### src/rtl/dsp_pkg.sv
// Shared DSP datapath definitions: multiplier FSM states, default datapath
// width and the Booth recoding pairs examined on each iteration.
`timescale 1ns/1ps
package dsp_pkg;

   typedef enum logic [1:0] {
      IDLE,
      RUN,
      DONE
   } mult_state_t;

   localparam int DSP_WIDTH = 8;

   // {current LSB, previously shifted-out bit}
   localparam logic [1:0] BOOTH_SUB = 2'b10;
   localparam logic [1:0] BOOTH_ADD = 2'b01;

endpackage

### src/rtl/seq_multiplier.sv
// Iterative signed radix-2 Booth multiplier, one result per n+1 cycles.
// Optional Qn-1 fractional output port enabled by defining DSP_MULT_FRAC_EN.
`timescale 1ns/1ps
module seq_multiplier
   import dsp_pkg::*;
#(
   parameter int n = DSP_WIDTH
) (
   input  logic              clk,
   input  logic              rst,
   input  logic              start,
   input  logic [n-1:0]      a,
   input  logic [n-1:0]      b,
   output logic              busy,
   output logic              done,
   output logic [2*n-1:0]    product
`ifdef DSP_MULT_FRAC_EN
   ,
   output logic [n-1:0]      frac_result
`endif
);

   localparam int CW = $clog2(n + 1);

   mult_state_t             state, state_nxt;
   logic signed [n-1:0]     mcand;
   logic signed [2*n:0]     acc, acc_step;
   logic [CW-1:0]           cnt;
   logic signed [n:0]       upper_ext, addend, sum;
   logic                    accept;

`ifdef DSP_MULT_FRAC_EN
   localparam logic signed [2*n-1:0] FRAC_MAX = {{(n+1){1'b0}}, {(n-1){1'b1}}};

   // Only (-1.0)*(-1.0) lands above the Qn-1 range after the shift.
   function automatic logic signed [n-1:0] sat_frac(input logic signed [2*n-1:0] p);
      logic signed [2*n-1:0] s;
      s = p >>> (n - 1);
      if (s > FRAC_MAX)
         return FRAC_MAX[n-1:0];
      return s[n-1:0];
   endfunction
`endif

   // Booth step: the upper half is widened to n+1 bits so subtracting the most
   // negative multiplicand cannot overflow; the extra bit survives the shift.
   always_comb begin
      upper_ext = {acc[2*n], acc[2*n:n+1]};
      addend    = {mcand[n-1], mcand};
      case (acc[1:0])
         BOOTH_SUB: sum = upper_ext - addend;
         BOOTH_ADD: sum = upper_ext + addend;
         default:   sum = upper_ext;
      endcase
      acc_step = {sum, acc[n:1]};
   end

   always_comb begin
      state_nxt = state;
      busy      = 1'b0;
      done      = 1'b0;
      accept    = 1'b0;
      case (state)
         IDLE: begin
            if (start) begin
               accept    = 1'b1;
               state_nxt = RUN;
            end
         end
         RUN: begin
            busy = 1'b1;
            if (cnt == '0)
               state_nxt = DONE;
         end
         DONE: begin
            done = 1'b1;
            if (start) begin
               accept    = 1'b1;
               state_nxt = RUN;
            end else begin
               state_nxt = IDLE;
            end
         end
         default: state_nxt = IDLE;
      endcase
   end

   always_ff @(posedge clk or posedge rst) begin
      if (rst) begin
         state       <= IDLE;
         mcand       <= '0;
         acc         <= '0;
         cnt         <= '0;
         product     <= '0;
`ifdef DSP_MULT_FRAC_EN
         frac_result <= '0;
`endif
      end else begin
         state <= state_nxt;
         if (accept) begin
            mcand <= a;
            acc   <= {{n{1'b0}}, b, 1'b0};
            cnt   <= CW'(n - 1);
         end else if (state == RUN) begin
            acc <= acc_step;
            if (cnt != '0) begin
               cnt <= cnt - CW'(1);
            end else begin
               product     <= acc_step[2*n:1];
`ifdef DSP_MULT_FRAC_EN
               frac_result <= sat_frac(acc_step[2*n:1]);
`endif
            end
         end
      end
   end

endmodule

### config.mk
export PLATFORM = asap7
export DESIGN_NAME = seq_multiplier
export DESIGN_NICKNAME = d
export VERILOG_FILES = /design/src/rtl/dsp_pkg.sv /design/src/rtl/seq_multiplier.sv
export SDC_FILE = /design/constraint.sdc
export NUM_CORES = 1
export LEC_CHECK = 0
export ABC_CLOCK_PERIOD_IN_PS = 390
export BUFFER_PORTS_ARGS = -buffer_cell BUFx2_ASAP7_75t_R
export CORE_ASPECT_RATIO = 2
export CORE_MARGIN = 1
export CORE_UTILIZATION = 50
export CORNER = TC
export CTS_BUF_LIST = BUFx8_ASAP7_75t_R
export DETAILED_ROUTE_END_ITERATION = 12
export PLACE_DENSITY = 0.74
export REMOVE_ABC_BUFFERS = 1
export SLEW_MARGIN = 20
export SYNTH_ARGS = -nofsm -noshare
export SYNTH_HDL_FRONTEND = slang
export SYNTH_SLANG_ARGS = --single-unit
### constraint.sdc
# times in ps, capacitances in fF
create_clock -name clk -period 390 [get_ports clk]
set_input_delay 58.5 -clock clk [delete_from_list [all_inputs] [get_ports clk]]
set_output_delay 58.5 -clock clk [all_outputs]
set_load 5 [all_outputs]
==> flow_metrics.py, run 1 <==
metrics = {
    "setup_path": {
        "critical_path_peak_fanout": 6,
        "critical_path.startpoint_type": "register",
        "crit_family": "compound AO/OA/AOI/OAI gates",
        "crit_type": "reg2reg",
        "end_kind": "register",
        "critPathLaunch": "mcand[0]",
        "r2r-start": "mcand[0]",
        "required_ps": 422,
        "worstPathArrival_ps": 430,
        "worstPathCellList": "BUFx3, AND4x2, AO21x1, XNOR2x2, AO22x2, AO21x1, AO33x2, OR3x1, BUFx3, AOI21x1, OR4x1",
        "reg2regPathDepth": 11,
        "regToRegSetupSlack_ps": -7,
        "critPathBufInv": 2,
        "crit_path_top_delay_cell": "DFFASRHQNx1",
        "slowest_delay_ps": 61,
        "r2r-end": "product[15]",
    },
    "routing": {
        "postRouteAntennaNets": 0,
        "finalWirelength_um": 869,
        "detail_route.vias_per_cell": 6.03,
        "firstDrtPassIters": 4,
        "drc_errors": 0,
        "drt_iter0_markers": 62,
        "vias": 3038,
        "wl_per_cell_um": 1.72,
    },
    "clock_network": {
        "clock_latency_ps": 50,
        "cts_root_buf": "BUFx8",
        "htree_levels": 2,
        "tritoncts": "done",
        "cts_sinks": 47,
        "path_clk_slew_ps": 19,
        "numCtsBuffers": 5,
        "clk_path_buf_depth": 2,
    },
    "logic_synthesis": {
        "ys_warn_count": 1,
        "syn_area_per_cell_um2": 0.143,
        "synth_top_area_share_pct": 41.1,
        "ys_types": 38,
        "synth-seq-cells": 47,
        "ys.flop_type": "DFFASRHQNx1",
        "synth-seq-area-share_pct": 41.1,
        "netlist_area_um2": 43.3,
        "syn_inst": 303,
        "synth.area.top_cells": "DFFASRHQNx1 (41%), NAND2x1 (4.8%), XNOR2x2 (4.8%), OA21x2 (4.7%), AO21x1 (4.0%)",
        "netlist.top_cell.by_area": "DFFASRHQNx1",
        "synthArstFlopShare_pct": 100,
    },
    "sta": {
        "fmax_ghz": 2.52,
        "rsz0062_at_grt": "yes",
        "slew_headroom_pct": 36.5,
        "maxSlewViolCount": 0,
        "hold_viol": 0,
        "fin_crit_sh_pct": 102,
        "finClkSkew_ps": 3.21,
        "setup_ws_ps": -7.27,
        "setup_violations": 5,
        "layout_min_cycle_time_ps": 397,
        "worstMarginPinSlew_ps": 203,
    },
    "floorplanning": {
        "core_area_um2": 84.7,
        "rows": 48,
        "dieWidth_um": 8.58,
        "start_util_pct": 51.2,
        "dieArea_um2": 130,
        "die_h_um": 15.2,
        "boundaryPins": 37,
    },
    "placed_design": {
        "portBuffers": 36,
        "gp_congestion": 0.530,
        "post-place-ws_ps": -13.9,
        "placed_area_um2": 51.9,
        "dp_hpwl_um": 674,
    },
    "flow_run": {
        "max_cap_viol_count": 0,
    },
    "global_route": {
        "grt_pass1_vias": 3111,
        "grtUsagem2_pct": 14.1,
        "busiest_layer": "M3",
        "grt_pass1_wl_um": 1430,
        "grt.total_usage_pct": 8.61,
        "grtUsagem3_pct": 22.7,
        "grt_overflow": 0,
        "grt_start_max_net_pins": 48,
        "grt_util_m4_pct": 1.42,
    },
    "worst_hold_path": {
        "hold_end": "mcand[2]",
        "hold_depth": 2,
        "hold_class": "in2reg",
        "min_from": "a[2]",
    },
    "cells_and_area": {
        "fill_cells": 483,
        "drive_above_1_share_pct": 36.0,
        "layout.nets": 428,
        "fin_area_um2": 53.7,
        "area_growth_syn_to_layout_pct": 23.9,
        "diodes": 0,
        "fin_util_pct": 63.4,
    },
    "outcome": {
        "status": "complete, but fails checks",
        "violations": "negative setup slack",
    },
}
==> per-stage QoR <==
stage          TNS, ps  cells  hold WS [ps]
5_1_grt          -87.4    504          28.5
3_3_place_gp     -21.6    491          57.0
3_5_place_dp     -69.4    491          58.6
2_1_floorplan     -916    332          55.2
4_1_cts          -35.3    503          29.6
6_report         -24.3    504          29.6
==> cell usage after synthesis, types with 4 or more instances <==
library cell and number:
AND2x2 11, AND3x1 13, AO21x1 20, AO221x1 6
AO32x1 11, AOI21x1 4, BUFx2 16, DFFASRHQNx1 47
INVx1 37, MAJx2 4, NAND2x1 24, NOR2x1 10
OA21x2 20, OAI21x1 7, OAI22x1 5, OR3x1 16
XNOR2x2 13, XOR2x2 5
==> layer usage <==
layer | vias to the layer above | wire, um
M7 | - | 0
M6 | 0 | 0
M5 | 0 | 27
M4 | 26 | 41
M3 | 123 | 540
M2 | 1678 | 259
M1 | 1211 | -
==> registers in the layout, summed over array words and instances (netlist names) <==
name and flops:
cnt 4, state 2, mcand 8, product 16
acc 17
==> cell type report <==
class                      instances  area (um^2)  share of cell area, %
clock buffer                       5        0.875                   1.63
clock inverter                     3        0.481                  0.896
inverter                          38         1.69                   3.15
multi-input combinational        200         22.5                   41.9
sequential                        47         17.8                   33.2
tap                               96         2.80                   5.21
tie                               47         2.06                   3.83
timing repair buffer              68         5.48                   10.2
==> cells by family (layout without fill, tap and decap cells) <==
kind of cell | Yosys count | count (layout) | share of synthesized area (%)
AOI/OAI and AO/OA | 90 | 90 | 25.1
xor gates and xnor gates | 18 | 18 | 6.66
adders and majority gates | 6 | 6 | 2.15
buffers and inverters | 55 | 114 | 6.90
DFF | 47 | 47 | 41.1
other | 1 | 47 | 0.101
and+or+nand+nor | 86 | 86 | 17.9
==> timing repair <==
| action | 4_1_cts | 5_1_grt |
|---|---|---|
| endpoints found under the setup margin | 9 | 10 |
| setup buffers | 4 | 1 |
| gates resized for setup | 1 | 0 |
| hold buffers | 0 | 0 |
| pin swaps | 17 | 2 |
==> worst max path at each step <==
stage | endpoint | slack, ps | cells after the start
after detailed placement | product[13] | -14 | 11
after CTS | acc[15] | -8 | 11
after global placement | acc[15] | -7 | 11
final | product[15] | -7 | 11
after global routing | product[15] | -16 | 12
after floorplan | product[15] | -90 | 8
==> placed cells by master (no fill, tap or decap), types with 3 or more instances in the layout <==
cell type	synthesis	layout
OR2x2	3	3
XOR2x2	5	5
AO32x1	11	11
OR4x1	3	3
TIEHIx1	1	47
AO221x1	6	6
NAND2x1	24	24
BUFx3	0	31
OA21x2	20	20
AOI21x1	4	4
DFFASRHQNx1	47	47
BUFx2	16	36
OAI22x1	5	5
INVx1	37	36
AO21x1	20	20
OR3x1	16	16
XNOR2x2	13	13
MAJx2	4	4
AND2x2	11	11
BUFx8	0	5
NOR2x1	10	10
AO31x2	3	3
OAI21x1	7	7
AND3x1	13	13
Power of run 1 is not shown: default switching activity piles up to over one toggle a cycle in this logic, so the estimate is an artifact.
==> inputs of run 2 (changes only) <==
Settings changed: ABC_CLOCK_PERIOD_IN_PS 390 to 340, TNS_END_PERCENT set to 100.
Clock period 390 ps to 340 ps, I/O delays scaled along.
==> run 2 against run 1 <==
First-iteration DRC count is 16% lower. The run still ends with negative setup slack unresolved. Critical path depth did not move. Via count up 6.2%. Highest routed layer unchanged. Register-to-register slack got worse by 41 ps.
==> flow_metrics.py, run 2 (same netlist as run 1, synthesis figures left out) <==
metrics = {
    "clock_network": {
        "htree_levels": 2,
        "cts_root_buf": "BUFx8",
        "clock_latency_ps": 50,
        "tritoncts": "done",
        "numCtsBuffers": 5,
        "cts_sinks": 47,
        "path_clk_slew_ps": 19,
        "clk_path_buf_depth": 2,
    },
    "global_route": {
        "grt_overflow": 0,
        "grt_start_max_net_pins": 48,
        "grt_pass1_wl_um": 1390,
        "grt_pass1_vias": 3041,
        "grt.total_usage_pct": 8.46,
    },
    "placed_design": {
        "dp_hpwl_um": 684,
        "gp_congestion": 0.540,
        "portBuffers": 36,
    },
    "sta": {
        "slew_headroom_pct": 35.8,
        "maxSlewViolCount": 0,
        "rsz0062_at_grt": "yes",
        "fin_crit_sh_pct": 114,
        "hold_viol": 0,
        "setup_violations": 10,
        "worst_hold_slack_ps": 21.8,
        "setup_ws_ps": -47.8,
        "fmax_ghz": 2.58,
        "layout_min_cycle_time_ps": 388,
        "finClkSkew_ps": 3.22,
        "worstMarginPinSlew_ps": 205,
    },
    "routing": {
        "firstDrtPassIters": 4,
        "wl_per_cell_um": 1.66,
        "postRouteAntennaNets": 0,
        "drt_iter0_markers": 52,
        "vias": 3225,
        "drc_errors": 0,
        "detail_route.vias_per_cell": 6.15,
        "finalWirelength_um": 872,
    },
    "cells_and_area": {
        "largest_reg_flops": 17,
        "drive_above_1_share_pct": 39.3,
        "layout_common_cells": "BUFx3 (51), DFFASRHQNx1 (47), TIEHIx1 (47)",
        "final_common_cell": "BUFx3",
        "layout.nets": 448,
        "area_growth_syn_to_layout_pct": 28.1,
        "top_regs": "acc (17), product (16), mcand (8)",
        "diodes": 0,
        "top_register": "acc",
    },
    "outcome": {
        "violations": "negative setup slack",
        "status": "complete, but fails checks",
    },
    "setup_path": {
        "r2r-end": "acc[15]",
        "crit_type": "reg2reg",
        "end_kind": "register",
        "regToRegSetupSlack_ps": -48,
        "required_ps": 371,
        "worstPathCellList": "INVx2, AO21x1, XOR2x2, FAx1, FAx1, MAJx2, AO221x1, AND4x1, AO21x1, XNOR2x2, OAI22x1",
        "worstSetupEndpoint": "acc[15]",
        "reg2regPathDepth": 11,
        "r2r-start": "acc[0]",
        "critical_path.startpoint_type": "register",
        "worstPathArrival_ps": 418,
        "critPathBufInv": 1,
        "crit_family": "adder cells",
        "critPathLaunch": "acc[0]",
        "path_depth": 11,
        "slowest_delay_ps": 64,
        "crit_path_top_delay_cell": "DFFASRHQNx1",
        "critical_path_peak_fanout": 2,
    },
    "floorplanning": {
        "die_h_um": 15.2,
        "dieWidth_um": 8.58,
        "boundaryPins": 37,
        "start_util_pct": 51.2,
        "dieArea_um2": 130,
        "rows": 48,
        "core_area_um2": 84.7,
    },
    "flow_run": {
        "max_cap_viol_count": 0,
    },
    "worst_hold_path": {
        "hold_class": "in2reg",
    },
}
[run 2: cell types whose count changed in the layout (fill, tap and decap cells not counted)]
cell and delta:
NOR2x1 -1, NOR2x2 +1, BUFx3 +20
[run 2: repair_timing]
action | in CTS | in global routing
setup endpoints to repair | 11 | 12
gates cloned | 0 | 0
setup buffers | 2 | 2
hold endpoints to repair | 0 | 0
hold buffers | 0 | 0
pin swaps | 22 | 6
gates resized for setup | 1 | 3
[run 2: worst min path at each step]
stage	depth (start not counted)	from	endpoint	slack [ps]
3_3_place_gp	1	product[10]	product[10]	57
2_1_floorplan	1	product[9]	product[9]	55
5_1_grt	2	a[3]	mcand[3]	21
3_5_place_dp	1	product[11]	product[11]	58
4_1_cts	2	a[5]	mcand[5]	22
6_report	2	a[3]	mcand[3]	22
[run 2: layout make-up]
| cell class | count | area [um^2] |
|---|---|---|
| tie cells | 47 | 2.06 |
| fillers | 445 | 29.2 |
| multi-input cells | 200 | 22.5 |
| well taps | 96 | 2.80 |
| clock buffers | 5 | 0.875 |
| repair buffers | 88 | 7.23 |
| flip-flops and latches | 47 | 17.8 |
| inverters | 38 | 1.69 |
| clock inverters | 3 | 0.481 |
[run 2: metal layers]
| metal | GRT usage [%] | up-vias | routed length [um] |
|---|---|---|---|
| M7 | 0 | - | 0 |
| M6 | 0 | 0 | 0 |
| M5 | 2.72 | 0 | 25 |
| M4 | 1.80 | 26 | 47 |
| M3 | 22.0 | 127 | 547 |
| M2 | 13.7 | 1821 | 252 |
| M1 | - | 1251 | - |
[run 2: metrics by stage]
| step | utilization [%] | setup WS, ps | setup TNS, ps | area [um^2] | cells |
|---|---|---|---|---|---|
| after global placement | 63.6 | -55.2 | -484 | 53.8 | 514 |
| after floorplan | - | -140 | -2059 | 44.0 | 332 |
| final | 65.5 | -47.8 | -429 | 55.5 | 524 |
| after CTS | 65.3 | -56.0 | -498 | 55.3 | 523 |
| after global routing | 65.5 | -60.5 | -536 | 55.5 | 524 |
| after detailed placement | 63.6 | -61.2 | -537 | 53.8 | 514 |
Power of run 2 is left out for the same reason.
==> inputs of run 3 (changes only) <==
Settings changed: PLACE_DENSITY 0.74 to 0.8.
==> run 3 against run 2 <==
The flow still finishes with violations (negative setup slack). Fmax shrank 1.5%. First-iteration DRC count is 27% higher. Global-route usage grew 0.081 points. Utilization rose by 0.34 points. Via count about the same. Worst hold slack better by 1.0 ps. Final cell count rose by 0.57%. Sequential share of layout area shrank 0.17 points. Register-to-register slack worse by 6 ps. Setup slack got worse by 5.7 ps. Die area unchanged. Critical path depth unchanged. Critical endpoint unchanged. Largest cell class unchanged.
==> flow_metrics.py, run 3 (same netlist as run 1, synthesis figures left out) <==
metrics = {
    "floorplanning": {
        "die_h_um": 15.2,
        "boundaryPins": 37,
        "core_area_um2": 84.7,
        "start_util_pct": 51.2,
        "dieWidth_um": 8.58,
        "rows": 48,
        "dieArea_um2": 130,
    },
    "clock_network": {
        "cts_root_buf": "BUFx8",
        "numCtsBuffers": 5,
        "clk_path_buf_depth": 2,
        "clock_latency_ps": 50,
        "path_clk_slew_ps": 18,
        "tritoncts": "done",
        "cts_sinks": 47,
        "htree_levels": 2,
        "ctsHoldBuffers": 0,
    },
    "global_route": {
        "grt_overflow": 0,
        "grt_start_max_net_pins": 48,
        "grt_pass1_wl_um": 1440,
        "grt_pass1_vias": 3233,
        "grt.total_usage_pct": 8.54,
    },
    "worst_hold_path": {
        "hold_depth": 2,
        "hold_class": "in2reg",
    },
    "sta": {
        "setup_violations": 10,
        "setup_ws_ps": -53.5,
        "fmax_ghz": 2.54,
        "layout_min_cycle_time_ps": 394,
        "slew_headroom_pct": 34.0,
        "fin_crit_sh_pct": 116,
        "maxSlewViolCount": 0,
        "hold_viol": 0,
        "worstMarginPinSlew_ps": 211,
        "finClkSkew_ps": 3.13,
        "worst_hold_slack_ps": 22.9,
        "rsz0062_at_grt": "yes",
    },
    "routing": {
        "drt_iter0_markers": 66,
        "wl_per_cell_um": 1.65,
        "drc_errors": 0,
        "finalWirelength_um": 872,
        "detail_route.vias_per_cell": 6.12,
        "postRouteAntennaNets": 0,
        "firstDrtPassIters": 3,
        "vias": 3223,
    },
    "setup_path": {
        "end_kind": "register",
        "worstSetupEndpoint": "acc[15]",
        "r2r-end": "acc[15]",
        "r2r-start": "mcand[0]",
        "worstPathArrival_ps": 422,
        "crit_path_top_delay_cell": "DFFASRHQNx1",
        "critPathBufInv": 2,
        "slowest_delay_ps": 61,
        "critPathLaunch": "mcand[0]",
        "reg2regPathDepth": 11,
        "required_ps": 368,
        "path_depth": 11,
        "regToRegSetupSlack_ps": -54,
        "critical_path.startpoint_type": "register",
        "crit_type": "reg2reg",
        "worstPathCellList": "BUFx3, AND4x2, AO22x1, XNOR2x2, BUFx3, OAI21x1, AO221x1, AND4x1, AO21x1, XNOR2x2, OAI22x1",
        "crit_family": "compound AO/OA/AOI/OAI gates",
        "critical_path_peak_fanout": 6,
    },
    "placed_design": {
        "portBuffers": 36,
        "placed_cells": 516,
        "post-place-ws_ps": -59.9,
        "gp_congestion": 0.532,
        "dp_hpwl_um": 687,
    },
    "outcome": {
        "status": "complete, but fails checks",
        "violations": "negative setup slack",
    },
    "cells_and_area": {
        "layout.nets": 451,
        "instances_no_fill": 527,
        "top_register": "acc",
        "layout_common_cells": "BUFx3 (53), DFFASRHQNx1 (47), TIEHIx1 (47)",
        "fin_util_pct": 65.9,
        "diodes": 0,
        "drive_above_1_share_pct": 39.7,
        "largest_reg_flops": 17,
        "top_regs": "acc (17), product (16), mcand (8)",
        "area_growth_syn_to_layout_pct": 28.8,
        "final_common_cell": "BUFx3",
    },
    "flow_run": {
        "max_cap_viol_count": 0,
    },
}
## run 3: per-stage QoR
step / setup TNS (ps) / area [um^2]
2_1_floorplan: -2059 / 44.0
3_3_place_gp: -496 / 54.1
3_5_place_dp: -553 / 54.1
4_1_cts: -508 / 55.6
5_1_grt: -595 / 55.8
6_report: -465 / 55.8
## run 3: worst min path at each step
stage	startpoint	endpoint	slack, ps
floorplan	product[9]	product[9]	55
global placement	product[10]	product[10]	57
detailed placement	product[10]	product[10]	58
CTS	a[1]	mcand[1]	23
global route	a[2]	mcand[2]	21
finish	a[1]	mcand[1]	23
## run 3: area by class of cell
| type | instances | area (um^2) |
|---|---|---|
| fillers | 449 | 28.9 |
| multi-input cells | 200 | 22.5 |
| flip-flops and latches | 47 | 17.8 |
| repair buffers | 91 | 7.52 |
| well taps | 96 | 2.80 |
| tie cells | 47 | 2.06 |
| inverters | 38 | 1.69 |
| clock buffers | 5 | 0.875 |
| clock inverters | 3 | 0.481 |
## run 3: routing by layer
metal | wire, um | global-route usage (%) | vias to the layer above
M1 | - | - | 1257
M2 | 249 | 14.0 | 1817
M3 | 554 | 22.5 | 125
M4 | 46 | 1.67 | 24
M5 | 21 | 2.27 | 0
M6 | 0 | 0 | 0
M7 | 0 | 0 | -
## run 3: timing repair
item	4_1_cts	5_1_grt
endpoints found under the setup margin	11	12
pin swaps	19	4
gates resized for setup	2	1
hold endpoints to repair	0	0
setup buffers	2	1
## run 3: worst register-to-register path, stage by stage, from the launching register on
cell and delay [ps]:
DFFASRHQNx1 61, BUFx3 28, AND4x2 42, AO22x1 29, XNOR2x2 43, BUFx3 24
OAI21x1 9, AO221x1 32, AND4x1 32, AO21x1 19, XNOR2x2 39, OAI22x1 15
Power of run 3 is left out for the same reason.
